`config.mk`:
```
export PLATFORM = ihp-sg13g2
export DESIGN_NAME = pattern_sequencer_flat
export DESIGN_NICKNAME = d
export VERILOG_FILES = /design/src/rtl/pattern_sequencer_pkg.sv /design/src/rtl/pattern_sequencer_if.sv /design/src/rtl/pattern_line_timer.sv /design/src/rtl/pattern_sequencer.sv /design/src/flat_wrapper.sv
export SDC_FILE = /design/constraint.sdc
export NUM_CORES = 1
export LEC_CHECK = 0
export ABC_AREA = 1
export BUFFER_PORTS_ARGS = -buffer_cell sg13g2_buf_2
export CORE_MARGIN = 18
export CORE_UTILIZATION = 58
export CTS_CLUSTER_SIZE = 8
export DETAILED_ROUTE_END_ITERATION = 10
export GPL_TIMING_DRIVEN = 0
export PLACE_DENSITY_LB_ADDON = 0.2
export SETUP_SLACK_MARGIN = 0.5
export SLEW_MARGIN = 40
export SYNTH_ARGS = -nofsm -noshare
export SYNTH_HDL_FRONTEND = slang
export SYNTH_HIERARCHICAL = 1
export SYNTH_SLANG_ARGS = --single-unit
```
`constraint.sdc`:
```
create_clock -name clk -period 3.66 [get_ports clk]
set_input_delay 0.732 -clock clk [delete_from_list [all_inputs] [get_ports clk]]
set_output_delay 0.732 -clock clk [all_outputs]
set_load 0.01 [all_outputs]
```
`src/rtl/pattern_sequencer_pkg.sv`:
```
// Shared types for the pattern sequencer: generator modes, sequencer states and
// a helper that finds the next enabled mode in a mask.
package pattern_pkg;

   localparam int MODE_W = 3;

   typedef enum logic [MODE_W-1:0] {
      IDLE    = 3'd0,
      REGULAR = 3'd1,
      CONST   = 3'd2,
      WHITE1  = 3'd3,
      BLACK1  = 3'd4,
      WHITE2  = 3'd5,
      BLACK2  = 3'd6,
      RAMP    = 3'd7
   } mode_t;

   // Prefixed because IDLE is already taken by mode_t in this scope.
   typedef enum logic [1:0] {
      SEQ_IDLE = 2'd0,
      SEQ_RUN  = 2'd1,
      SEQ_GAP  = 2'd2
   } seq_state_t;

   // Lowest enabled mode strictly above cur; IDLE when none remains.
   function automatic mode_t next_mode(input logic [6:0] mask, input mode_t cur);
      mode_t res;
      res = IDLE;
      for (int i = 7; i >= 1; i--) begin
         if (i > int'(cur) && mask[i-1])
            res = mode_t'(MODE_W'(i));
      end
      return res;
   endfunction

endpackage

```
`src/rtl/pattern_sequencer_if.sv`:
```
// Host configuration plus pattern-generator control bundle.
// master: the sequencer; slave: the host/generator side.
interface pattern_sequencer_if #(
   parameter int LINE_W   = 13,
   parameter int LINES_W  = 8,
   parameter int FRAMES_W = 4,
   parameter int GAP_W    = 8
);
   logic                start;
   logic                abort;
   logic [6:0]          mode_mask;
   logic [LINE_W-1:0]   line_len;
   logic [LINES_W-1:0]  lines;
   logic [FRAMES_W-1:0] frames;
   logic [GAP_W-1:0]    gap_len;
   logic [11:0]         const_in;
   logic [1:0]          x_in;
   logic [1:0]          y_in;
   logic                loop;

   logic                f_sync;
   logic                sync;
   logic [2:0]          Mode;
   logic [11:0]         constVal;
   logic [1:0]          X;
   logic [1:0]          Y;
   logic                busy;
   logic                done;

   modport master (
      input  start, abort, mode_mask, line_len, lines, frames, gap_len,
             const_in, x_in, y_in, loop,
      output f_sync, sync, Mode, constVal, X, Y, busy, done
   );

   modport slave (
      output start, abort, mode_mask, line_len, lines, frames, gap_len,
             const_in, x_in, y_in, loop,
      input  f_sync, sync, Mode, constVal, X, Y, busy, done
   );
endinterface

```
`src/rtl/pattern_line_timer.sv`:
```
// Cycle / line / frame counters for one mode. Strobes look one cycle ahead so
// the sequencer can register its outputs for the cycle they describe.
module pattern_line_timer #(
   parameter int LINE_W   = 13,
   parameter int LINES_W  = 8,
   parameter int FRAMES_W = 4
) (
   input  logic                clk,
   input  logic                rst_n,
   input  logic                clr,
   input  logic                run,
   input  logic [LINE_W-1:0]   line_len,
   input  logic [LINES_W-1:0]  lines,
   input  logic [FRAMES_W-1:0] frames,
   output logic                line_start,
   output logic                frame_start,
   output logic                mode_end
);

   logic [LINE_W-1:0]   cyc;
   logic [LINES_W-1:0]  ln;
   logic [FRAMES_W-1:0] fr;
   logic                cyc_last;
   logic                ln_last;
   logic                fr_last;

   // Limits arrive already clamped (line_len >= 2, lines/frames >= 1).
   assign cyc_last = (cyc == line_len - LINE_W'(1));
   assign ln_last  = (ln == lines - LINES_W'(1));
   assign fr_last  = (fr == frames - FRAMES_W'(1));

   assign line_start  = run && cyc_last;
   assign frame_start = line_start && ln_last;
   assign mode_end    = frame_start && fr_last;

   always_ff @(posedge clk or negedge rst_n) begin
      if (!rst_n) begin
         cyc <= '0;
         ln  <= '0;
         fr  <= '0;
      end else if (clr) begin
         cyc <= '0;
         ln  <= '0;
         fr  <= '0;
      end else if (run) begin
         if (cyc_last) begin
            cyc <= '0;
            if (ln_last) begin
               ln <= '0;
               fr <= fr_last ? '0 : fr + FRAMES_W'(1);
            end else begin
               ln <= ln + LINES_W'(1);
            end
         end else begin
            cyc <= cyc + LINE_W'(1);
         end
      end
   end

endmodule

```
`src/rtl/pattern_sequencer.sv`:
```
// Steps the pattern generator through the enabled modes, emitting line/frame syncs.
// Optional feature macro: PATTERN_SEQ_LOOP_EN (honour the loop input).
module pattern_sequencer
   import pattern_pkg::*;
#(
   parameter int LINE_W   = 13,
   parameter int LINES_W  = 8,
   parameter int FRAMES_W = 4,
   parameter int GAP_W    = 8
) (
   input logic               clk,
   input logic               rst_n,
   pattern_sequencer_if.master bus
);

   seq_state_t          st, st_nxt;
   mode_t               mode_q, mode_nxt;
   mode_t               pend_q, pend_nxt;
   mode_t               nm;
   logic [GAP_W-1:0]    gap_cnt, gap_cnt_nxt;

   logic [6:0]          mask_q;
   logic [LINE_W-1:0]   len_q;
   logic [LINES_W-1:0]  lines_q;
   logic [FRAMES_W-1:0] frames_q;
   logic [GAP_W-1:0]    gap_q;
   logic [11:0]         const_q;
   logic [1:0]          x_q;
   logic [1:0]          y_q;

   logic                latch;
   logic                tmr_clr;
   logic                tmr_run;
   logic                line_start;
   logic                frame_start;
   logic                mode_end;

   logic [11:0]         const_src;
   logic [1:0]          x_src;
   logic [1:0]          y_src;

   logic                sync_n, fsync_n, done_n, busy_n;
   logic [11:0]         const_n;
   logic [1:0]          x_n, y_n;
   logic                sync_q, fsync_q, done_q, busy_q;
   logic [11:0]         const_out_q;
   logic [1:0]          x_out_q, y_out_q;

`ifdef PATTERN_SEQ_LOOP_EN
   logic                loop_q;
`else
   logic                loop_unused;
   assign loop_unused = bus.loop;
`endif

   assign tmr_run = (st == SEQ_RUN);

   pattern_line_timer #(
      .LINE_W  (LINE_W),
      .LINES_W (LINES_W),
      .FRAMES_W(FRAMES_W)
   ) u_timer (
      .clk        (clk),
      .rst_n      (rst_n),
      .clr        (tmr_clr),
      .run        (tmr_run),
      .line_len   (len_q),
      .lines      (lines_q),
      .frames     (frames_q),
      .line_start (line_start),
      .frame_start(frame_start),
      .mode_end   (mode_end)
   );

   // Configuration is data: captured on start, no reset needed.
   always_ff @(posedge clk) begin
      if (latch) begin
         mask_q   <= bus.mode_mask;
         len_q    <= (bus.line_len < LINE_W'(2)) ? LINE_W'(2) : bus.line_len;
         lines_q  <= (bus.lines == '0) ? LINES_W'(1) : bus.lines;
         frames_q <= (bus.frames == '0) ? FRAMES_W'(1) : bus.frames;
         gap_q    <= bus.gap_len;
         const_q  <= bus.const_in;
         x_q      <= bus.x_in;
         y_q      <= bus.y_in;
`ifdef PATTERN_SEQ_LOOP_EN
         loop_q   <= bus.loop;
`endif
      end
   end

   // The first cycle after start must already show the new constants.
   assign const_src = latch ? bus.const_in : const_q;
   assign x_src     = latch ? bus.x_in : x_q;
   assign y_src     = latch ? bus.y_in : y_q;

   always_ff @(posedge clk or negedge rst_n) begin
      if (!rst_n) begin
         st      <= SEQ_IDLE;
         mode_q  <= IDLE;
         pend_q  <= IDLE;
         gap_cnt <= '0;
      end else begin
         st      <= st_nxt;
         mode_q  <= mode_nxt;
         pend_q  <= pend_nxt;
         gap_cnt <= gap_cnt_nxt;
      end
   end

   always_comb begin
      st_nxt      = st;
      mode_nxt    = mode_q;
      pend_nxt    = pend_q;
      gap_cnt_nxt = gap_cnt;
      nm          = IDLE;
      latch       = 1'b0;
      tmr_clr     = 1'b0;
      sync_n      = 1'b0;
      fsync_n     = 1'b0;
      done_n      = 1'b0;

      case (st)
         SEQ_IDLE: begin
            mode_nxt = IDLE;
            if (bus.start && !bus.abort && (bus.mode_mask != 7'd0)) begin
               latch    = 1'b1;
               tmr_clr  = 1'b1;
               mode_nxt = next_mode(bus.mode_mask, IDLE);
               st_nxt   = SEQ_RUN;
               sync_n   = 1'b1;
               fsync_n  = 1'b1;
            end
         end

         SEQ_RUN: begin
            if (mode_end) begin
               nm = next_mode(mask_q, mode_q);
`ifdef PATTERN_SEQ_LOOP_EN
               if (nm == IDLE && loop_q)
                  nm = next_mode(mask_q, IDLE);
`endif
               if (nm == IDLE) begin
                  st_nxt   = SEQ_IDLE;
                  mode_nxt = IDLE;
                  done_n   = 1'b1;
               end else if (gap_q != '0) begin
                  // Mode output keeps the finished mode through the gap.
                  st_nxt      = SEQ_GAP;
                  pend_nxt    = nm;
                  gap_cnt_nxt = '0;
               end else begin
                  mode_nxt = nm;
                  tmr_clr  = 1'b1;
                  sync_n   = 1'b1;
                  fsync_n  = 1'b1;
               end
            end else begin
               sync_n  = line_start;
               fsync_n = frame_start;
            end
         end

         SEQ_GAP: begin
            if (gap_cnt == gap_q - GAP_W'(1)) begin
               st_nxt   = SEQ_RUN;
               mode_nxt = pend_q;
               tmr_clr  = 1'b1;
               sync_n   = 1'b1;
               fsync_n  = 1'b1;
            end else begin
               gap_cnt_nxt = gap_cnt + GAP_W'(1);
            end
         end

         default: begin
            st_nxt   = SEQ_IDLE;
            mode_nxt = IDLE;
         end
      endcase

      if (bus.abort) begin
         st_nxt   = SEQ_IDLE;
         mode_nxt = IDLE;
         sync_n   = 1'b0;
         fsync_n  = 1'b0;
         done_n   = 1'b0;
         latch    = 1'b0;
      end

      busy_n  = (st_nxt != SEQ_IDLE);
      const_n = (mode_nxt == CONST) ? const_src : 12'd0;
      x_n     = (mode_nxt == RAMP) ? x_src : 2'd0;
      y_n     = (mode_nxt == RAMP) ? y_src : 2'd0;
   end

   always_ff @(posedge clk or negedge rst_n) begin
      if (!rst_n) begin
         sync_q      <= 1'b0;
         fsync_q     <= 1'b0;
         done_q      <= 1'b0;
         busy_q      <= 1'b0;
         const_out_q <= '0;
         x_out_q     <= '0;
         y_out_q     <= '0;
      end else begin
         sync_q      <= sync_n;
         fsync_q     <= fsync_n;
         done_q      <= done_n;
         busy_q      <= busy_n;
         const_out_q <= const_n;
         x_out_q     <= x_n;
         y_out_q     <= y_n;
      end
   end

   assign bus.f_sync   = fsync_q;
   assign bus.sync     = sync_q;
   assign bus.Mode     = mode_q;
   assign bus.constVal = const_out_q;
   assign bus.X        = x_out_q;
   assign bus.Y        = y_out_q;
   assign bus.busy     = busy_q;
   assign bus.done     = done_q;

endmodule

```
`src/flat_wrapper.sv`:
```
// flat-port wrapper written by rule: the top's interface ports become plain ports
module pattern_sequencer_flat import pattern_pkg::*;
#(
   parameter int LINE_W   = 13,
   parameter int LINES_W  = 8,
   parameter int FRAMES_W = 4,
   parameter int GAP_W    = 8
)
  (clk, rst_n, bus_start, bus_abort, bus_mode_mask, bus_line_len, bus_lines, bus_frames, bus_gap_len, bus_const_in, bus_x_in, bus_y_in, bus_loop, bus_f_sync, bus_sync, bus_Mode, bus_constVal, bus_X, bus_Y, bus_busy, bus_done);
  pattern_sequencer_if #(.LINE_W(LINE_W), .LINES_W(LINES_W), .FRAMES_W(FRAMES_W), .GAP_W(GAP_W)) bus_i ();
  input logic clk;
  input logic rst_n;
  input wire logic [$bits(bus_i.start)-1:0] bus_start;
  input wire logic [$bits(bus_i.abort)-1:0] bus_abort;
  input wire logic [$bits(bus_i.mode_mask)-1:0] bus_mode_mask;
  input wire logic [$bits(bus_i.line_len)-1:0] bus_line_len;
  input wire logic [$bits(bus_i.lines)-1:0] bus_lines;
  input wire logic [$bits(bus_i.frames)-1:0] bus_frames;
  input wire logic [$bits(bus_i.gap_len)-1:0] bus_gap_len;
  input wire logic [$bits(bus_i.const_in)-1:0] bus_const_in;
  input wire logic [$bits(bus_i.x_in)-1:0] bus_x_in;
  input wire logic [$bits(bus_i.y_in)-1:0] bus_y_in;
  input wire logic [$bits(bus_i.loop)-1:0] bus_loop;
  output wire logic [$bits(bus_i.f_sync)-1:0] bus_f_sync;
  output wire logic [$bits(bus_i.sync)-1:0] bus_sync;
  output wire logic [$bits(bus_i.Mode)-1:0] bus_Mode;
  output wire logic [$bits(bus_i.constVal)-1:0] bus_constVal;
  output wire logic [$bits(bus_i.X)-1:0] bus_X;
  output wire logic [$bits(bus_i.Y)-1:0] bus_Y;
  output wire logic [$bits(bus_i.busy)-1:0] bus_busy;
  output wire logic [$bits(bus_i.done)-1:0] bus_done;
  assign bus_i.start = bus_start;
  assign bus_i.abort = bus_abort;
  assign bus_i.mode_mask = bus_mode_mask;
  assign bus_i.line_len = bus_line_len;
  assign bus_i.lines = bus_lines;
  assign bus_i.frames = bus_frames;
  assign bus_i.gap_len = bus_gap_len;
  assign bus_i.const_in = bus_const_in;
  assign bus_i.x_in = bus_x_in;
  assign bus_i.y_in = bus_y_in;
  assign bus_i.loop = bus_loop;
  assign bus_f_sync = bus_i.f_sync;
  assign bus_sync = bus_i.sync;
  assign bus_Mode = bus_i.Mode;
  assign bus_constVal = bus_i.constVal;
  assign bus_X = bus_i.X;
  assign bus_Y = bus_i.Y;
  assign bus_busy = bus_i.busy;
  assign bus_done = bus_i.done;
  pattern_sequencer #(.LINE_W(LINE_W), .LINES_W(LINES_W), .FRAMES_W(FRAMES_W), .GAP_W(GAP_W)) u_core (.clk(clk), .rst_n(rst_n), .bus(bus_i));
endmodule
```
# == Word-level counts from Yosys, hierarchy flattened ==
# Cells that the tools add are included.
# totals
regBits,117
input_bits,61
out_inout_bits,23
elab_cells,150
# op_classes
add_sub_neg,8
n_lt_le_gt_ge,8
eq_ne,12
mux,71
bitwise_logic,1
n_reduce_logical,28
# ops
operator,count
two-way mux 3 bit,22
two-way mux 8 bit,8
two-way mux 13 bit,3
two-way mux 12 bit,2
two-way mux 2 bit,10
two-way mux 4 bit,5
adder 8 x 1 -> 8 bit (second input constant),2
== test 8 bit,2
case mux 8 bit (2 select lines),1
subtractor 8 x 1 -> 8 bit (second input constant),2
two-way mux 1 bit,15
adder 13 x 1 -> 13 bit (second input constant),1
== test 13 bit,1
less-than comparator 13 x 2 -> 1 bit (second input constant),1
subtractor 13 x 1 -> 13 bit (second input constant),1
greater-than comparator 3 bit (first input constant),4
logical AND 1 bit,12
nonzero test 2 bit,5
case mux 1 bit (3 select lines),3
case mux 3 bit (3 select lines),1
zero test 8 bit,1
nonzero test 8 bit,1
nonzero test 7 bit,1
greater-than comparator 2 x 3 -> 1 bit (first input constant),2
20 further kinds,22

# == Longest topological paths before layout ==
# Gate-level depths: netlist of run 1.
# depth
depth_word,18
mapped_depth,32

# == Modules after synthesis ==
# The synthesis of run 1 kept the hierarchy.
# by_module_without_submodules
module,n_inst,cells_each,area_each_um2
pattern_sequencer,1,468,7843.6
pattern_line_timer,1,281,3561.7

# == Least setup slack after synthesis of run 1 ==
# Ideal clock, no wire load.
# synth_timing
path_kind,reg-to-reg
start,register u_core.len_q[1]
end,register u_core.u_timer.cyc[12]
arrival_ps,2978
required_ps,3540
slack_ps,562
path_stages_with_launch,31
path_buffers,0
period_less_slack_ps,3098
path_cell_list,dfrbpq_1 nor2_2 nand4_1 nor2_1 nand3_1 nand2_1 nand2_1 nand2_1 nor2b_1 nand3_1 nor2b_1 nand3_1 nor2_1 nand2_1 o21ai_1 nor2_1 inv_1 nand3_1 nor2_1 nand2_1 nor2_1 nand2_1 nor2_1 nand2_1 inv_1 nand2_1 nor2_1 nand2_1 nor2_1 xnor2_1 nor2_1
# synth_via
elab_chain_cells,8
word_cells_on_any_way,11
cone_classes,add/sub: 1; eq/ne: 1; mux: 5; reduce/logical: 4
# synth_rtl
item,line_no,text
start: declaration,pattern_sequencer.sv:23,logic [LINE_W-1:0] len_q;
start signal: assignment,pattern_sequencer.sv:79,len_q <= (bus.line_len < LINE_W'(2)) ? LINE_W'(2) : bus.line_len;
subtractor 13 x 1 -> 13 bit (*),pattern_line_timer.sv:28,assign cyc_last = (cyc == line_len - LINE_W'(1));
== test 13 bit (*),pattern_line_timer.sv:28,
logical AND 1 bit (*),pattern_line_timer.sv:32,assign line_start = run && cyc_last;
logical AND 1 bit (*),pattern_line_timer.sv:33,assign frame_start = line_start && ln_last;
logical AND 1 bit (*),pattern_line_timer.sv:34,assign mode_end = frame_start && fr_last;
net u_core.mode_end,pattern_sequencer.sv:36,logic mode_end;
two-way mux 1 bit (*),pattern_sequencer.sv:137,if (mode_end) begin
case mux 1 bit (3 select lines) (*),pattern_sequencer.sv:123,case (st)
net u_core.tmr_clr,pattern_sequencer.sv:32,logic tmr_clr;
two-way mux 13 bit / nonzero test 2 bit (equally long branches),--,
end signal: assignment,pattern_line_timer.sv:55,cyc <= cyc + LINE_W'(1);
end: declaration,pattern_line_timer.sv:20,logic [LINE_W-1:0] cyc;
# The timed path passes the listed nets; every way through them passes the cells marked *. The select of a mux whose other input is x is not followed.
# A chain may end at the register's enable or synchronous reset.

# == Worst setup path after layout of run 1 ==
# layout_timing
start,register u_core.len_q[1]
end,register u_core.u_timer.fr[1]
# layout_via
elab_chain_cells,9
word_cells_on_any_way,12
cone_classes,add/sub: 1; eq/ne: 1; mux: 3; reduce/logical: 7
# layout_rtl
item,line_no,text
subtractor 13 x 1 -> 13 bit (*),pattern_line_timer.sv:28,
== test 13 bit (*),pattern_line_timer.sv:28,
logical AND 1 bit,pattern_line_timer.sv:32,
logical AND 1 bit,pattern_line_timer.sv:33,
logical AND 1 bit,pattern_line_timer.sv:34,
two-way mux 1 bit,pattern_sequencer.sv:137,
case mux 1 bit (3 select lines),pattern_sequencer.sv:123,
nonzero test 2 bit (no line),--,
AND reduction 3 bit (no line),--,
end signal: assignment,pattern_line_timer.sv:50,fr <= fr_last ? '0 : fr + FRAMES_W'(1);
end: declaration,pattern_line_timer.sv:22,logic [FRAMES_W-1:0] fr;
# Mark *: on every way between the ends. The rest lies on a longest branch, timed or not.

==> results of run 1 <==
[through the flow]
stage	std cells	cell area [sq um]	hold WS (ps)	worst slack, ps	power [mW]
finish	1034	15000	308	190	4.20
global route	1034	15000	321	-21.1	4.34
CTS	1012	14600	303	482	4.17
detailed placement	914	12800	294	-230	2.35
global placement	886	12500	282	-21.9	2.32
floorplan	804	11800	267	562	2.24
[path summary, 6_finish.rpt]
| kind | endpoint | cells after the start | slack (ps) |
|---|---|---|---|
| max in group asynchronous | u_core/bus.constVal[4] | 4 | 2300 |
| min in group asynchronous | u_core/pend_q[0] | 2 | 770 |
| worst max register to register | u_core/u_timer/fr[1] | 41 | 190 |
| worst max-delay path | u_core/u_timer/fr[1] | 41 | 190 |
| worst min register to register | u_core/pend_q[2] | 2 | 310 |
| worst min-delay path | u_core/pend_q[2] | 2 | 310 |
[sequential cells by signal (all words and copies together), names as in the netlist]
| name | cells |
|---|---|
| u_core/len_q | 13 |
| u_core/u_timer/cyc | 13 |
| u_core/bus.constVal | 12 |
| u_core/const_q | 12 |
| u_core/gap_cnt | 8 |
| u_core/gap_q | 8 |
| u_core/lines_q | 8 |
| u_core/u_timer/ln | 8 |
| u_core/mask_q | 7 |
| u_core/frames_q | 4 |
| u_core/u_timer/fr | 4 |
| u_core/bus.Mode | 3 |
| u_core/pend_q | 3 |
| u_core/bus.X | 2 |
| u_core/bus.Y | 2 |
| u_core/st | 2 |
| u_core/x_q | 2 |
| u_core/y_q | 2 |
| u_core/bus.busy | 1 |
| u_core/bus.done | 1 |
| u_core/bus.f_sync | 1 |
| u_core/bus.sync | 1 |
[where the power goes]
group,total [mW],switching (mW),internal [mW]
logic,0.426,0.237,0.189
registers,1.96,0.0654,1.89
clock network,1.82,0.517,1.30
total,4.20,0.819,3.38
[layout by cell type (no fill, tap or decap), types with 6 or more instances in the layout]
cell      instances
nor2b_1          27
nand2b_1         12
tiehi            56
buf_8            37
o21ai_1          23
nor2_1           72
nor3_1           24
xnor2_1          42
buf_2            94
nand2_2          16
nor3_2           20
nor2_2           16
nand2_1         122
a21oi_1          40
xor2_1            9
inv_1            99
mux2_1           20
buf_1            85
buf_16           16
dfrbpq_1        114
nand4_1           6
nand3_1          54
[critical path, delay by kind of cell, from the launching register on]
kind	cells	cell delay, ps
buffers and inverters	30	2110
flip-flops	1	190
AND/OR/NAND/NOR	11	1020
[cell families (layout without fill, tap and decap cells)]
kind of cell    after synthesis  in the layout  synth area share [%]
other cells                   1             56                0.0636
mux                          20             20                  3.18
buf+inv                     114            344                  6.40
xor+xnor                     51             51                  6.49
flops                       117            117                  50.3
compound gates               66             66                  5.30
simple gates                380            380                  28.3
[cell type report]
cell class	instances	area, sq um
clock buffers	49	1500
inverters	96	548
multi-input cells	517	5060
fillers	742	4060
repair buffers	170	1430
flip-flops and latches	117	5740
plain buffers	18	203
tie cells	56	406
clock inverters	11	59.9
[routing by layer]
| metal | part of all wire (%) | up-vias | GRT usage (%) | routed length, microns |
|---|---|---|---|---|
| Metal1 | - | 3001 | - | - |
| Metal2 | 54 | 2734 | 30.2 | 13900 |
| Metal3 | 38 | 357 | 15.3 | 9900 |
| Metal4 | 7.9 | 6 | 0.541 | 2060 |
| Metal5 | 0.097 | - | 0 | 25 |
[what timing repair did]
item | 4_1_cts | 5_1_grt
resized for setup | 14 | 39
endpoints found under the setup margin | 12 | 11
pin swaps | 10 | 18
setup buffers | 38 | 22
==> results.py, run 1 <==
metrics = {
    "die": {
        "die_w_microns": 176,
        "design.core.area_sq_mm": 0.0190,
        "rows": 36,
        "n_tap_cell": 0,
        "boundaryPins": 84,
        "start_util_pct": 60.0,
        "dieArea_sq_mm": 0.0311,
        "dieHeight_microns": 176,
    },
    "timing": {
        "slew_violations": 0,
        "period_needed_ps": 3470,
        "timing.final.setup_violations": 0,
        "slew_headroom_pct": 85.3,
        "drv_fanout": 1,
        "worst_pin_slew_ps": 367,
        "final_hold_viol_count": 0,
        "rsz0062_at_grt": "yes",
        "skew_ps": 9.04,
        "max_freq_mhz": 288,
        "setup_tns_ps": 0,
        "fin_crit_sh_pct": 94.8,
    },
    "critical_path": {
        "crit-reg2reg-launch": "u_core/len_q[1]",
        "required_ps": 3900,
        "crit_slowest_cell": "dfrbpq_2",
        "cp.arrival_ps": 3710,
        "cp_max_fo": 5,
        "start_kind": "flip-flop",
        "crit_top_cell": "buf_1",
        "crit_type": "flip-flop to flip-flop",
        "cpPeakStageDelay_ps": 190,
        "crit_path_end_kind": "flip-flop",
        "startpoint": "u_core/len_q[1]",
    },
    "global_routing": {
        "grt_pass1_vias": 5835,
        "grt_max_degree": 17,
        "grt_util_all_layers_pct": 11.0,
        "grt_antenna_before_repair": 0,
        "overflow": 0,
        "grt_pass1_wl_microns": 39200,
    },
    "layout": {
        "area_growth_pct": 31.1,
        "utilization_pct": 78.7,
        "insertedDiodeCount": 0,
        "layout-drive-gt1-share_pct": 21.1,
        "nets": 1086,
    },
    "yosys": {
        "ys_top_cells_by_count": "nand2_1 (131), dfrbpq_1 (117), inv_1 (94), nor2_1 (82), nand3_1 (54)",
        "synth_area_per_cell_sq_um": 15.2,
        "synth_seq_area_share_pct": 50.3,
        "yosysTopAreaCellShare_pct": 50.3,
        "synthFlopType": "dfrbpq_1",
        "netlist_area_sq_mm": 0.0114,
        "yosysMostFrequentCell": "nand2_1",
        "ys_seq_elements": 117,
        "synth_cell_types": 29,
        "synthTopCellsByArea": "dfrbpq_1 (50%), nand2_1 (8.3%), xnor2_1 (5.3%), nor2_1 (5.2%), inv_1 (4.5%)",
        "synth_top_area_cell": "dfrbpq_1",
        "yosys_warnings": 5,
        "synthCells": 749,
    },
    "cts": {
        "clock_sinks": 117,
        "path_clk_slew_ps": 30,
        "cts-root-buf": "buf_8",
        "holdBufCountCts": 0,
        "insertion_delay_ps": 360,
        "ctsLongestPathBuffers": 3,
        "cts_inserted_buffers": 49,
        "htreeDepth": 5,
        "cts_tree": "built",
    },
    "pwr": {
        "leakage_nw": 375,
        "irDropWorstVdd_mv": 10.3,
        "p_per_area_mw_per_mm2": 281,
    },
    "route": {
        "antenna_left": 0,
        "viasPerCell": 5.90,
        "firstDrtPassIters": 5,
        "drc": 0,
        "routed_wl_microns": 25900,
        "wl_per_cell_microns": 25.0,
        "drtIter0Drc": 365,
        "vias": 6098,
    },
    "outcome": {
        "status": "finished with violations",
        "violations": "max-fanout violations",
    },
    "worst_hold_path": {
        "hold_class": "flip-flop to flip-flop",
        "min_from": "u_core/pend_q[2]",
    },
    "placement": {
        "place.gp.congestion": 0.506,
        "io_buffers": 82,
        "dpl.hpwl_microns": 17500,
    },
    "run": {
        "drv_cap": 0,
    },
}
Note: power is estimated with default switching activity, not from simulation.
==> run 2, diff against run 1 <==
--- a/config.mk
+++ b/config.mk
@@ -7,8 +7,10 @@
 export LEC_CHECK = 0
 export ABC_AREA = 1
 export BUFFER_PORTS_ARGS = -buffer_cell sg13g2_buf_2
+export CELL_PAD_IN_SITES_DETAIL_PLACEMENT = 1
+export CELL_PAD_IN_SITES_GLOBAL_PLACEMENT = 1
 export CORE_MARGIN = 18
-export CORE_UTILIZATION = 58
+export CORE_UTILIZATION = 46
 export CTS_CLUSTER_SIZE = 8
 export DETAILED_ROUTE_END_ITERATION = 10
 export GPL_TIMING_DRIVEN = 0
==> run 2 against run 1 <==
Effect of this change:
- the flow still finishes with violations (max-fanout violations)
- global-route usage shrank 1.2 points
- hold slack got worse by 9.4 ps
- design area increased by 0.84%
- largest power group unchanged
- highest routed layer is now Metal4
==> results.py, run 2 (synthesis results as in run 1) <==
metrics = {
    "die": {
        "dieHeight_microns": 193,
        "rows": 41,
        "start_util_pct": 46.9,
        "design.core.area_sq_mm": 0.0243,
        "boundaryPins": 84,
        "die_w_microns": 193,
        "n_tap_cell": 0,
        "dieArea_sq_mm": 0.0374,
    },
    "placement": {
        "dp_slack_ps": -389,
        "post_dp_cell_area_sq_mm": 0.0128,
        "place.gp.congestion": 0.517,
        "dpl.hpwl_microns": 19800,
        "io_buffers": 82,
    },
    "outcome": {
        "violations": "max-fanout violations",
        "status": "finished with violations",
    },
    "cts": {
        "cts_inserted_buffers": 49,
        "insertion_delay_ps": 370,
        "path_clk_slew_ps": 20,
        "htreeDepth": 5,
        "ctsLongestPathBuffers": 3,
        "cts_tree": "built",
        "cts-root-buf": "buf_8",
        "clock_sinks": 117,
    },
    "timing": {
        "setup_ws_ps": 515,
        "timing.final.setup_violations": 0,
        "worst_pin_slew_ps": 323,
        "final_hold_viol_count": 0,
        "hold_ws_ps": 299,
        "drv_fanout": 1,
        "skew_ps": 5.87,
        "slew_violations": 0,
        "max_freq_mhz": 318,
        "fin_crit_sh_pct": 85.9,
        "slew_headroom_pct": 87.1,
        "rsz0062_at_grt": "yes",
        "period_needed_ps": 3140,
    },
    "global_routing": {
        "grt_pass1_wl_microns": 41700,
        "grt_antenna_before_repair": 0,
        "grt_util_all_layers_pct": 9.84,
        "grt_pass1_vias": 5985,
        "overflow": 0,
        "grt_max_degree": 17,
    },
    "critical_path": {
        "cp_max_fo": 8,
        "cp_num_buf_inv": 4,
        "rrSetupSlack_ps": 520,
        "cpPeakStageDelay_ps": 190,
        "cp.arrival_ps": 3390,
        "crit_type": "flip-flop to flip-flop",
        "crit_top_cell": "nor2_2",
        "r2r_cells": 33,
        "crit_path_end_kind": "flip-flop",
        "crit_slowest_cell": "dfrbpq_1",
        "crit-reg2reg-launch": "u_core/st[0]",
        "crit_family": "simple AND/OR/NAND/NOR gates",
        "reg2reg_to": "u_core/u_timer/cyc[12]",
        "start_kind": "flip-flop",
        "required_ps": 3910,
    },
    "pwr": {
        "p_per_area_mw_per_mm2": 280,
        "leakage_nw": 564,
        "irDropWorstVdd_mv": 4.23,
        "total_power_mw": 4.23,
    },
    "route": {
        "antenna_left": 0,
        "vias": 5922,
        "drtIter0Drc": 411,
        "viasPerCell": 5.71,
        "routed_wl_microns": 28000,
        "drc": 0,
        "wl_per_cell_microns": 27.0,
        "firstDrtPassIters": 4,
    },
    "layout": {
        "multi_input_area_sq_mm": 0.00506,
        "insertedDiodeCount": 0,
        "final_cell_mix": "nand2_1 (119), dfrbpq_1 (114), inv_1 (98), buf_2 (89), buf_1 (87)",
        "final_common_cell": "nand2_1",
        "seqCellArea_sq_mm": 0.00574,
        "reg_top3": "u_core/len_q (13), u_core/u_timer/cyc (13)",
        "layout-drive-gt1-share_pct": 21.5,
        "area_growth_pct": 32.2,
        "fillCellCount": 1640,
        "stdcell_area_sq_mm": 0.0151,
        "nets": 1089,
    },
    "worst_hold_path": {
        "hold_class": "flip-flop to flip-flop",
        "hold_end": "u_core/mask_q[1]",
        "min_from": "u_core/mask_q[1]",
        "whs_path_depth": 2,
    },
    "run": {
        "drv_cap": 0,
    },
}
## run 2: timing repair
item / in CTS / in global routing
resized for setup: 15 / 52
hold buffers: 0 / 0
pin swaps: 9 / 27
setup buffers: 29 / 34
setup endpoints to repair: 25 / 53
## run 2: power breakdown
part,internal (mW),switching (mW),total (mW)
Combinational,0.199,0.245,0.444
Sequential,1.89,0.0661,1.96
Clock,1.30,0.524,1.83
Total,3.39,0.835,4.23
## run 2: area by class of cell
cell class	instances	share of cell area, %
Clock buffer	49	9.98
Buffer	18	1.36
Clock inverter	11	0.397
Tie cell	56	2.70
Timing Repair Buffer	173	10.3
Inverter	96	3.65
Sequential cell	117	38.1
Multi-Input combinational cell	517	33.6
## run 2: tightest hold or removal path, delay by kind of cell, from the launching register on
family,cells,cell delay [ps]
DFF,1,170
AOI/OAI and AO/OA,1,60
buffers and inverters,1,30
## run 2: how the worst max path moves through the flow
stage	start	end	slack [ps]	cells past startpoint
after CTS	u_core/len_q[2]	u_core/u_timer/cyc[11]	510	31
after global routing	u_core/st[0]	u_core/u_timer/cyc[12]	230	33
after detailed placement	u_core/len_q[1]	u_core/u_timer/cyc[12]	-390	30
after floorplan	u_core/len_q[1]	u_core/u_timer/cyc[12]	560	30
final	u_core/st[0]	u_core/u_timer/cyc[12]	520	33
after global placement	u_core/len_q[1]	u_core/u_timer/cyc[12]	-130	29
## run 2: layer usage
metal | GRT usage [%] | routed length (microns) | vias up
Metal1 | - | - | 3001
Metal2 | 27.1 | 16700 | 2794
Metal3 | 13.7 | 10500 | 127
Metal4 | 0.0956 | 774 | 0
Metal5 | 0 | 0 | -
## run 2: per-stage QoR
step	setup TNS [ps]	cells	utilization, %
floorplan	0	804	-
global placement	-190	886	51.6
detailed placement	-1080	914	52.4
CTS	0	1003	60.0
global route	0	1037	62.0
finish	0	1037	62.0
==> run 3, diff against run 2 <==
--- a/config.mk
+++ b/config.mk
@@ -19,5 +19,4 @@
 export SLEW_MARGIN = 40
 export SYNTH_ARGS = -nofsm -noshare
 export SYNTH_HDL_FRONTEND = slang
-export SYNTH_HIERARCHICAL = 1
 export SYNTH_SLANG_ARGS = --single-unit
==> run 3 against run 2 <==
Effect of this change:
- global-route usage down 0.16 points
- clock skew up 6.3 ps
- the run still ends with max-fanout violations unresolved
- final cell count down 5.6%
- clock-buffer cell count unchanged
- first-iteration DRC count down 47%
- sequential share of layout area up 2.3 points
- die area down 0.92%
- highest routed layer unchanged
- maximum frequency up 12%
==> results.py, run 3 <==
metrics = {
    "outcome": {
        "status": "finished with violations",
        "violations": "max-fanout violations",
    },
    "pwr": {
        "total_power_mw": 4.40,
        "pwr-share-seq_pct": 46.1,
        "p_per_area_mw_per_mm2": 310,
        "intPower_mw": 3.47,
        "irDropWorstVdd_mv": 16.1,
        "switchingPower_mw": 0.930,
        "p_clk_share_pct": 41.5,
        "swShare_pct": 21.1,
        "leakage_nw": 607,
        "pwr-share-comb_pct": 12.4,
    },
    "critical_path": {
        "r2r_cells": 19,
        "cp_max_fo": 8,
        "reg2reg_to": "u_core.bus.constVal[4]",
        "crit_path_end_kind": "flip-flop",
        "crit_chain": "nor2_2 > nand4_1 > nor2_2 > nand4_1 > nor2_2 > nand2_2 > a21oi_1 > nand2_1 > nand2_1 > nand3_1 > nor2b_2 > nand3_1 > nand2_1 > nand2_2 > nand2_2 > nand2_2 > buf_8 > buf_1 > nor3_2",
        "start_kind": "flip-flop",
        "crit_type": "flip-flop to flip-flop",
        "crit_top_cell": "nand2_2",
        "crit_slowest_cell": "nand4_1",
        "cp.arrival_ps": 3030,
        "cpPeakStageDelay_ps": 240,
        "crit-reg2reg-launch": "u_core.len_q[1]",
        "required_ps": 3890,
        "rrSetupSlack_ps": 860,
    },
    "die": {
        "dieArea_sq_mm": 0.0371,
        "die_w_microns": 193,
        "rows": 41,
        "dieHeight_microns": 193,
        "n_tap_cell": 0,
        "design.core.area_sq_mm": 0.0242,
        "start_util_pct": 46.6,
        "boundaryPins": 84,
    },
    "yosys": {
        "synthTopCellsByArea": "dfrbpq_1 (51%), nand2_1 (7.9%), o21ai_1 (5.6%), nor2_1 (5.0%), inv_1 (4.8%)",
        "yosysTopAreaCellShare_pct": 50.8,
        "yosysMostFrequentCell": "nand2_1",
        "synth_seq_area_share_pct": 50.8,
        "synth_top_area_cell": "dfrbpq_1",
        "yosys_warnings": 1,
        "ys_seq_elements": 117,
        "synthFlopType": "dfrbpq_1",
        "synth_cell_types": 34,
        "ys_top_cells_by_count": "nand2_1 (122), dfrbpq_1 (117), inv_1 (99), nor2_1 (78), o21ai_1 (70)",
        "synthCells": 752,
        "synth_area_per_cell_sq_um": 15.0,
        "netlist_area_sq_mm": 0.0113,
    },
    "route": {
        "viasPerCell": 5.63,
        "firstDrtPassIters": 4,
        "top_layer": "Metal4",
        "dr_wl_metal4_microns": 605,
        "routed_wl_microns": 25900,
        "drc": 0,
        "drt-metal2-wl_microns": 15500,
        "drtIter0Drc": 216,
        "vias": 5513,
        "route.metal3.wl_microns": 9770,
        "antenna_left": 0,
        "wl_per_cell_microns": 26.5,
    },
    "layout": {
        "layout-drive-gt1-share_pct": 17.6,
        "area_growth_pct": 25.9,
        "final_cell_mix": "nand2_1 (122), dfrbpq_1 (117), inv_1 (110), buf_2 (85), nor2_1 (78)",
        "final_common_cell": "nand2_1",
        "stdcell_area_sq_mm": 0.0142,
        "nets": 1031,
        "seqCellArea_sq_mm": 0.00573,
        "reg_top3": "u_core.len_q (13), u_core.u_timer.cyc (13)",
        "insertedDiodeCount": 0,
        "multi_input_area_sq_mm": 0.00474,
        "fillCellCount": 1669,
    },
    "placement": {
        "place.gp.congestion": 0.494,
        "dpl.hpwl_microns": 19600,
        "io_buffers": 81,
        "post_dp_cell_area_sq_mm": 0.0126,
    },
    "worst_hold_path": {
        "min_from": "u_core.mask_q[1]",
        "whs_path_depth": 2,
        "hold_end": "u_core.mask_q[1]",
        "hold_class": "flip-flop to flip-flop",
    },
    "timing": {
        "timing.final.setup_violations": 0,
        "drv_fanout": 1,
        "slew_headroom_pct": 88.8,
        "rsz0062_at_grt": "no",
        "max_freq_mhz": 357,
        "slew_violations": 0,
        "final_hold_viol_count": 0,
        "setup_tns_ps": 0,
        "worst_pin_slew_ps": 282,
        "hold_ws_ps": 293,
        "skew_ps": 12.2,
        "fin_crit_sh_pct": 76.6,
        "period_needed_ps": 2800,
    },
    "global_routing": {
        "grt_pass1_vias": 5955,
        "overflow": 0,
        "grt_util_all_layers_pct": 9.68,
        "grt_max_degree": 17,
        "grt_antenna_before_repair": 0,
        "grt_pass1_wl_microns": 40800,
    },
    "cts": {
        "cts_tree": "built",
        "ctsLongestPathBuffers": 3,
        "cts-root-buf": "buf_8",
        "insertion_delay_ps": 370,
        "cts_inserted_buffers": 49,
        "clock_sinks": 117,
        "htreeDepth": 5,
        "post-cts-setup-buffers": 0,
        "path_clk_slew_ps": 30,
        "holdBufCountCts": 0,
        "post_cts_resized": 0,
    },
    "run": {
        "drv_cap": 0,
    },
}
## run 3: final cells by class
type | instances | area share [%]
sequential | 117 | 40.4
multi-input combinational | 510 | 33.4
clock buffer | 49 | 10.6
timing repair buffer | 112 | 6.76
inverter | 101 | 3.92
tie | 56 | 2.86
buffer | 23 | 1.67
clock inverter | 11 | 0.422
## run 3: how the worst max path moves through the flow
stage,startpoint,to,slack [ps],cells past startpoint
floorplan,bus_abort,u_core.bus.constVal[10],1620,14
global placement,bus_abort,u_core.bus.constVal[7],1070,14
detailed placement,bus_abort,u_core.mask_q[2],790,13
CTS,u_core.len_q[1],u_core.u_timer.fr[2],800,20
global route,u_core.len_q[1],u_core.u_timer.fr[2],550,20
finish,u_core.len_q[1],u_core.bus.constVal[4],860,19
## run 3: cell families after synthesis
kind of cell / after synthesis / synth area share [%]
AO/OA/AOI/OAI: 112 / 9.24
buffers and inverters: 124 / 7.05
flip-flops: 117 / 50.8
other: 1 / 0.0644
XOR/XNOR: 38 / 4.89
multiplexers: 10 / 1.61
AND/OR/NAND/NOR: 350 / 26.3
## run 3: worst max-delay path: cells and delay by family (launching register included)
family | cells | cell delay [ps]
buf+inv | 2 | 320
compound gates | 1 | 100
flops | 1 | 230
simple gates | 16 | 2010
## run 3: per-stage QoR
stage	util, %	std cells	setup slack (ps)
CTS	58.7	979	804
global placement	51.3	888	1070
floorplan	-	807	1620
finish	58.7	979	857
detailed placement	52.3	919	794
global route	58.7	979	553
## run 3: per-layer routing
| metal | track usage [%] | vias up |
|---|---|---|
| Metal1 | - | 2898 |
| Metal2 | 26.5 | 2525 |
| Metal3 | 13.7 | 90 |
| Metal4 | 0 | 0 |
| Metal5 | 0 | - |
## run 3: power by group through the flow
stage          sequential (mW)  combinational (mW)  clock [mW]
4_1_cts                   2.03               0.546        1.84
3_5_place_dp              2.05               0.532           0
6_report                  2.03               0.546        1.83
2_1_floorplan             2.02               0.379           0
3_3_place_gp              2.04               0.488           0
5_1_grt                   2.05               0.617        1.92
